$ cat config.mk
export PLATFORM = asap7
export DESIGN_NAME = pcie_rr_scheduler
export DESIGN_NICKNAME = d
export VERILOG_FILES = /design/src/rtl/pcie_tl_pkg.sv /design/src/rtl/rr_pick4.sv /design/src/rtl/pcie_rr_scheduler.sv
export SDC_FILE = /design/constraint.sdc
export NUM_CORES = 1
export LEC_CHECK = 0
export BUFFER_PORTS_ARGS = -buffer_cell BUFx2_ASAP7_75t_R
export CORE_UTILIZATION = 25
export CORNER = BC
export DETAILED_ROUTE_END_ITERATION = 8
export HOLD_SLACK_MARGIN = 5.0
export PLACE_DENSITY = 0.48
export SETUP_SLACK_MARGIN = 40.0
export SLEW_MARGIN = 10
export SYNTH_ARGS = -nofsm -noshare
export SYNTH_HDL_FRONTEND = slang
export SYNTH_SLANG_ARGS = --single-unit
$ cat constraint.sdc
# times in ps, capacitances in fF
create_clock -name clk -period 280 [get_ports clk]
set_input_delay 28 -clock clk [delete_from_list [all_inputs] [get_ports clk]]
set_output_delay 28 -clock clk [all_outputs]
set_load 1 [all_outputs]
$ cat src/rtl/pcie_tl_pkg.sv
// Shared definitions for the transaction-layer crossbar scheduler.
package pcie_tl_pkg;

  localparam int unsigned DATA_W     = 10;
  localparam logic [3:0]  INIT_STATE = 4'b0001;

  // Destination index lives in the two MSBs of every word.
  localparam int unsigned DEST_MSB = DATA_W - 1;
  localparam int unsigned DEST_LSB = DATA_W - 2;

  typedef enum logic {
    StIdle,
    StServe
  } rr_state_e;

  function automatic logic [3:0] onehot4(input logic [1:0] idx);
    logic [3:0] v;
    v      = '0;
    v[idx] = 1'b1;
    return v;
  endfunction

endpackage

$ cat src/rtl/rr_pick4.sv
// Combinational 4-input priority rotator: first set bit at or after ptr, modulo 4.
module rr_pick4 (
  input  logic [3:0] eligible,
  input  logic [1:0] ptr,
  output logic       found,
  output logic [1:0] sel
);

  logic [7:0] dbl;
  logic [3:0] rot;

  always_comb begin
    dbl   = {eligible, eligible} >> ptr;
    rot   = dbl[3:0];
    found = |eligible;
    sel   = ptr;
    // Descending scan so the lowest rotated offset wins.
    for (int k = 3; k >= 0; k--) begin
      if (rot[k]) sel = ptr + 2'(k);
    end
  end

endmodule

$ cat src/rtl/pcie_rr_scheduler.sv
// Round-robin scheduler sharing the crossbar central channel among four input FIFOs.
module pcie_rr_scheduler #(
  parameter int unsigned DATA_W     = pcie_tl_pkg::DATA_W,
  parameter int unsigned BURST      = 1,
  parameter logic [3:0]  INIT_STATE = pcie_tl_pkg::INIT_STATE
) (
  input  logic              clk,
  input  logic              reset_L,
  input  logic [3:0]        state,
  input  logic [3:0]        empty,
  input  logic [DATA_W-1:0] data_in0,
  input  logic [DATA_W-1:0] data_in1,
  input  logic [DATA_W-1:0] data_in2,
  input  logic [DATA_W-1:0] data_in3,
  input  logic [3:0]        almost_full,
  output logic [3:0]        pop,
  output logic [3:0]        push,
  output logic [DATA_W-1:0] data_out,
  output logic [1:0]        grant_id,
  output logic              active
);
  import pcie_tl_pkg::*;

  logic [DATA_W-1:0] word [4];
  logic [1:0]        dest [4];
  logic [3:0]        elig;
  logic              flush;

  rr_state_e         fsm_q;
  logic [1:0]        rr_ptr_q, ptr_d, pick_ptr;
  logic [1:0]        cur_q;
  logic [3:0]        burst_cnt_q;
  logic [3:0]        push_q;
  logic [DATA_W-1:0] data_out_q;
  logic [1:0]        grant_id_q;
  logic              active_q;

  logic              keep_cur, found, grant;
  logic [1:0]        pick_sel, gsel;

  assign word[0] = data_in0;
  assign word[1] = data_in1;
  assign word[2] = data_in2;
  assign word[3] = data_in3;

  assign flush = (state == INIT_STATE);

  always_comb begin
    for (int i = 0; i < 4; i++) begin
      dest[i] = word[i][DATA_W-1 -: 2];
      elig[i] = !empty[i] && !almost_full[dest[i]];
    end
  end

  // Either keep serving the current input or restart arbitration just past it.
  always_comb begin
    keep_cur = 1'b0;
    pick_ptr = rr_ptr_q;
    ptr_d    = rr_ptr_q;
    if (fsm_q == StServe) begin
      if (elig[cur_q] && (burst_cnt_q < 4'(BURST))) begin
        keep_cur = 1'b1;
      end else begin
        pick_ptr = cur_q + 2'd1;
        ptr_d    = cur_q + 2'd1;
      end
    end
  end

  rr_pick4 u_pick (
    .eligible (elig),
    .ptr      (pick_ptr),
    .found    (found),
    .sel      (pick_sel)
  );

  always_comb begin
    gsel  = keep_cur ? cur_q : pick_sel;
    grant = (keep_cur || found) && reset_L && !flush;
    pop   = grant ? onehot4(gsel) : 4'b0000;
  end

  always_ff @(posedge clk or negedge reset_L) begin
    if (!reset_L) begin
      fsm_q       <= StIdle;
      rr_ptr_q    <= '0;
      cur_q       <= '0;
      burst_cnt_q <= '0;
      push_q      <= '0;
      data_out_q  <= '0;
      grant_id_q  <= '0;
      active_q    <= 1'b0;
    end else if (flush) begin
      fsm_q       <= StIdle;
      rr_ptr_q    <= '0;
      cur_q       <= '0;
      burst_cnt_q <= '0;
      push_q      <= '0;
      data_out_q  <= '0;
      grant_id_q  <= '0;
      active_q    <= 1'b0;
    end else begin
      rr_ptr_q <= ptr_d;
      active_q <= grant;
      push_q   <= grant ? onehot4(dest[gsel]) : 4'b0000;
      if (grant) begin
        fsm_q       <= StServe;
        cur_q       <= gsel;
        data_out_q  <= word[gsel];
        grant_id_q  <= gsel;
        burst_cnt_q <= keep_cur ? burst_cnt_q + 4'd1 : 4'd1;
      end else begin
        fsm_q <= StIdle;
      end
    end
  end

  assign push     = push_q;
  assign data_out = data_out_q;
  assign grant_id = grant_id_q;
  assign active   = active_q;

endmodule

==> results of run 1 <==
[metal layers]
metal / vias up / part of all wire, % / track usage, %
M2: 1928 / 40 / 15.1
M5: 0 / 4.5 / 2.10
M1: 1382 / - / -
M3: 179 / 48 / 12.9
M6: 0 / 0 / 0
M7: - / 0 / 0
M4: 47 / 7.1 / 1.62
[per-stage QoR]
stage	TNS (ps)	setup WS (ps)	area [sq um]
floorplan	-463	-34.4	35.6
CTS	-888	-69.4	51.1
global placement	-767	-44.6	47.5
detailed placement	-828	-47.0	47.5
global route	-1137	-80.1	51.4
finish	-992	-72.0	51.4
[cells in the mapped netlist, types with 2 or more instances]
cell          n  area [sq um]
BUFx2        11         0.802
BUFx3         4         0.350
BUFx6f        3         0.437
NAND3x1       4         0.642
OR3x2         3         0.306
AO32x1       10          1.17
AND2x2       19          1.66
AO211x2       5          1.17
NAND2x1      17          1.49
AOI21x1      10          1.17
OR3x1         6         0.525
AO21x1       13          1.14
AND4x1       14          1.43
OA21x2       16          1.63
AOI221x1      2         0.408
OA211x2      14          1.63
OR2x2         3         0.262
AND3x1       18          1.57
OAI21x1       5         0.583
DFFASRHQNx1  20          7.58
NOR2x1        7         0.612
AO22x1        9          1.18
AO221x2       6         0.962
AOI22x1       2         0.292
OR4x1         6         0.612
INVx1        30          1.31
AOI211x1      3         0.525
AO221x1      10          1.46
INVx2         2         0.117
[repair_timing]
action / 4_1_cts / 5_1_grt
setup endpoints to repair: 20 / 20
cloned: 1 / 0
resized for setup: 32 / 4
setup buffers: 19 / 2
pin swaps: 38 / 9
hold buffers: 0 / 0
[layout make-up]
type / instances / area (sq um) / area share (%)
Multi-Input combinational cell: 212 / 24.9 / 48.3
Inverter: 32 / 1.43 / 2.78
Timing Repair Buffer: 157 / 13.9 / 27.0
Tie cell: 20 / 0.875 / 1.70
Tap cell: 86 / 2.51 / 4.88
Clock buffer: 3 / 0.306 / 0.595
Sequential cell: 20 / 7.58 / 14.7
[sequential cells by signal, indices dropped and copies added, names as in the netlist]
register     cells
grant_id         2
rr_ptr_q         2
data_out        10
push             4
active           1
burst_cnt_q      1
[logic make-up (layout without fill, tap and decap cells)]
kind of cell	Yosys count	in the layout	share of synthesized area, %
simple gates	104	104	29.0
buf+inv	50	192	8.73
compound gates	108	108	40.2
other cells	1	20	0.127
flops	20	20	21.9
[report_power, final]
| part | total [mW] | internal (mW) | switching, mW |
|---|---|---|---|
| Combinational | 0.963 | 0.534 | 0.430 |
| Sequential | 0.185 | 0.161 | 0.0237 |
| Clock | 0.0582 | 0.0259 | 0.0323 |
| Total | 1.21 | 0.721 | 0.486 |
[final timing paths]
| path | startpoint | endpoint | slack (ps) | cells past startpoint |
|---|---|---|---|---|
| max | grant_id[0]$_DFFE_PN0P_ | pop[3] | -72 | 12 |
| min | reset_L | data_out[6]$_DFFE_PN0P_ | 8 | 2 |
| max reg2reg | grant_id[0]$_DFFE_PN0P_ | push[2]$_DFF_PN0_ | -55 | 14 |
| min reg2reg | data_out[8]$_DFFE_PN0P_ | data_out[8]$_DFFE_PN0P_ | 51 | 2 |
| max in group asynchronous | reset_L | grant_id[0]$_DFFE_PN0P_ | 261 | 2 |
| min in group clk | data_in0[1] | data_out[1]$_DFFE_PN0P_ | 17 | 3 |
==> flow_summary.toml, run 1 <==
[outcome]
status = "complete, but fails checks"
violations = "setup timing"

[power]
p_per_area_nw_per_um2 = 23500
finalPower_mw = 1.21
ir_drop_v = 0.00544
p_leak_nw = 31.8

[worst_setup_path]
required_ps = 252
cp_top_family = "simple AND/OR/NAND/NOR gates"
end_kind = "output port"
cpMaxStageDelayCell = "DFFASRHQNx1"
critPathKind = "reg2out"
path_cells = "INVx2 -> OA21x2 -> AOI221x1 -> OR4x2 -> BUFx3 -> AO211x2 -> AND4x2 -> AND3x4 -> NAND2x2 -> AND2x4 -> AND3x1 -> BUFx3"
cpMostUsedCell = "BUFx3"
cp_num_buf_inv = 3
start_kind = "flop"
crit_path_max_fanout = 5
arrival_ps = 324
cpPeakStageDelay_ps = 57

[cells_and_area]
mostFrequentLayoutCells = "BUFx2, BUFx3, INVx1"
stdcell_count = 530
finish.utilization_pct = 37.8
num_antenna_cells = 0
area_delta_synth_final_pct = 48.8
final_common_cell = "BUFx2"
nNetsFinal = 500
drive_gt1_share_pct = 56.1
fillCellCount = 724

[sta]
final-hold-violation-count = 0
worst_slew_pin_slew_ps = 47.0
fin_ws_ps = -72.0
setup_viol = 20
maxSlewViolCount = 0
fin_crit_ps = 352
whs_ps = 7.60
skew_ps = 2.09
grt_setup_unrepaired = "true"
slew_headroom_pct = 85.3
finalCritPeriodShare_pct = 126
fmax_ghz = 2.84

[floorplanning]
die_h_um = 13.8
ioPinCount = 75
rows = 43
die-area_sq_um = 189
initial_core_util_pct = 25.4
core_area_sq_um = 136
die_w_um = 13.8

[global_route]
grt_util_all_layers_pct = 6.51
grt-ovfl-total = 0
grt_pass1_vias = 3283
grt_pass1_wl_um = 1610
grt_start_max_net_pins = 21

[worst_hold_path]
hold_path.class = "in2async"

[clock_network]
cts_buffer_depth = 2
clk_pin_slew_ps = 16
cts_tree = "built"
clock-sinks = 20
cts_made_buffers = 3
root_buffer = "BUFx4"
h-tree-depth = 1
clk_latency_ps = 39

[detailed_routing]
dr_wl_m3_um = 504
dr.pass1.iters = 4
wl_m2_um = 425
drc = 0
via_per_inst = 6.67
vias = 3536
m4_length_um = 75
post_drt_wl_per_cell_um = 1.98
drt-initial-drc-count = 75
antenna_left = 0
routed_wl_um = 1050

[placement]
port_buffers = 74
routabilityCongestion = 0.534
dp_hpwl_um = 863
dp_cells = 505

[logic_synthesis]
ys_ff_latch = 20
seq_area_frac_synth_pct = 21.9
yosys_warnings = 1
synth.distinct_cells = 40
syn_area_sq_um = 34.6
async_flop_share_pct = 100
avgSynthCellArea_sq_um = 0.122
synthCells = 283
synth_ff_type = "DFFASRHQNx1"

[flow_run]
maxCapViolations = 0
(Power assumes the default switching activity.)
==> run 2: changes to the inputs <==
RECOVER_POWER = 100   (was unset)
==> flow_summary.toml, run 2 (synthesis results as in run 1) <==
[cells_and_area]
stdcell_count = 530
num_antenna_cells = 0
drive_gt1_share_pct = 56.1
area_delta_synth_final_pct = 48.7
fillCellCount = 725
largest_reg_flops = 10
mostFrequentLayoutCells = "BUFx2, BUFx3, INVx1"
finish.utilization_pct = 37.8
nNetsFinal = 500
final_common_cell = "BUFx2"

[sta]
grt_setup_unrepaired = "true"
final-hold-violation-count = 0
skew_ps = 2.09
finalCritPeriodShare_pct = 126
slew_headroom_pct = 79.2
fmax_ghz = 2.84
maxSlewViolCount = 0
setup_viol = 20
fin_ws_ps = -72.0
final.setup.tns_ps = -992
worst_slew_pin_slew_ps = 66.5
fin_crit_ps = 352

[floorplanning]
die-area_sq_um = 189
die_h_um = 13.8
initial_core_util_pct = 25.4
die_w_um = 13.8
rows = 43
ioPinCount = 75
core_area_sq_um = 136

[worst_setup_path]
start_kind = "flop"
arrival_ps = 324
critPathKind = "reg2out"
end_kind = "output port"
crit_path_max_fanout = 5
required_ps = 252

[clock_network]
cts_buffer_depth = 2
cts_made_buffers = 3
h-tree-depth = 1
cts_tree = "built"
clk_latency_ps = 39
clock-sinks = 20
root_buffer = "BUFx4"
clk_pin_slew_ps = 16

[detailed_routing]
vias = 3536
routed_wl_um = 1050
drt-initial-drc-count = 75
drc = 0
top_layer = "M5"
via_per_inst = 6.67
m4_length_um = 75
dr_wl_m3_um = 504
post_drt_wl_per_cell_um = 1.98
wl_m2_um = 425
dr.pass1.iters = 4
antenna_left = 0

[global_route]
grt_start_max_net_pins = 21
grt-ovfl-total = 0
grt_util_all_layers_pct = 6.51
grt_pass1_wl_um = 1610
grt_pass1_vias = 3283

[outcome]
status = "complete, but fails checks"
violations = "setup timing"

[power]
finalPower_mw = 1.21
p_leak_nw = 31.8
ir_drop_v = 0.00544
p_per_area_nw_per_um2 = 23500

[placement]
port_buffers = 74
dp_slack_ps = -47.0
routabilityCongestion = 0.534
dp_cells = 505
dp_hpwl_um = 863

[worst_hold_path]
hold_path.class = "in2async"

[flow_run]
maxCapViolations = 0
## run 2: changes by cell type in the layout (fill, tap and decap cells not counted)
cell,previous run,this run
BUFx2,71,72
BUFx3,68,67
## run 2: final timing paths
path                                                end  slack, ps  depth (start not counted)                    start
worst max-delay path                             pop[3]        -72                         12  grant_id[0]$_DFFE_PN0P_
worst min-delay path            data_out[6]$_DFFE_PN0P_         13                          2                  reset_L
worst max register to register        push[2]$_DFF_PN0_        -55                         14  grant_id[0]$_DFFE_PN0P_
worst min register to register  data_out[8]$_DFFE_PN0P_         51                          2  data_out[8]$_DFFE_PN0P_
max in group asynchronous       grant_id[0]$_DFFE_PN0P_        253                          2                  reset_L
min in group clk                data_out[1]$_DFFE_PN0P_         17                          3              data_in0[1]
## run 2: routing by layer
layer / GRT usage, % / up-vias
M7: 0 / -
M6: 0 / 0
M5: 2.10 / 0
M4: 1.62 / 47
M3: 12.9 / 179
M2: 15.1 / 1928
M1: - / 1382
## run 2: final cells by class
class                   count  area, sq um  share of cell area, %
multi-input cells         212         24.9                   48.4
repair buffers            157         13.9                   26.9
flip-flops and latches     20         7.58                   14.7
well taps                  86         2.51                   4.88
inverters                  32         1.43                   2.78
tie cells                  20        0.875                   1.70
clock buffers               3        0.306                  0.596
## run 2: what timing repair did
item                                    in CTS  in global routing
resized for setup                           32                  4
setup buffers                               19                  2
pin swaps                                   38                  9
cloned                                       1                  0
endpoints found under the setup margin      20                 20
hold buffers                                 0                  0
## run 2: power breakdown
group / total [mW] / switching (mW) / internal [mW]
combinational: 0.963 / 0.430 / 0.534
sequential: 0.185 / 0.0237 / 0.161
clock: 0.0582 / 0.0323 / 0.0259
## run 2: worst max-delay path: stages, from the launching register on
cell	delay, ps
DFFASRHQNx1	57
INVx2	13
OA21x2	19
AOI221x1	18
OR4x2	44
BUFx3	17
AO211x2	16
AND4x2	18
AND3x4	24
NAND2x2	11
AND2x4	14
AND3x1	17
BUFx3	13
## run 2: metrics by stage
| step | area (sq um) | hold WS [ps] |
|---|---|---|
| after floorplan | 35.6 | 11.1 |
| after global placement | 47.5 | 48.5 |
| after detailed placement | 47.5 | 48.8 |
| after CTS | 51.1 | 8.64 |
| after global routing | 51.4 | 14.2 |
| final | 51.4 | 13.0 |
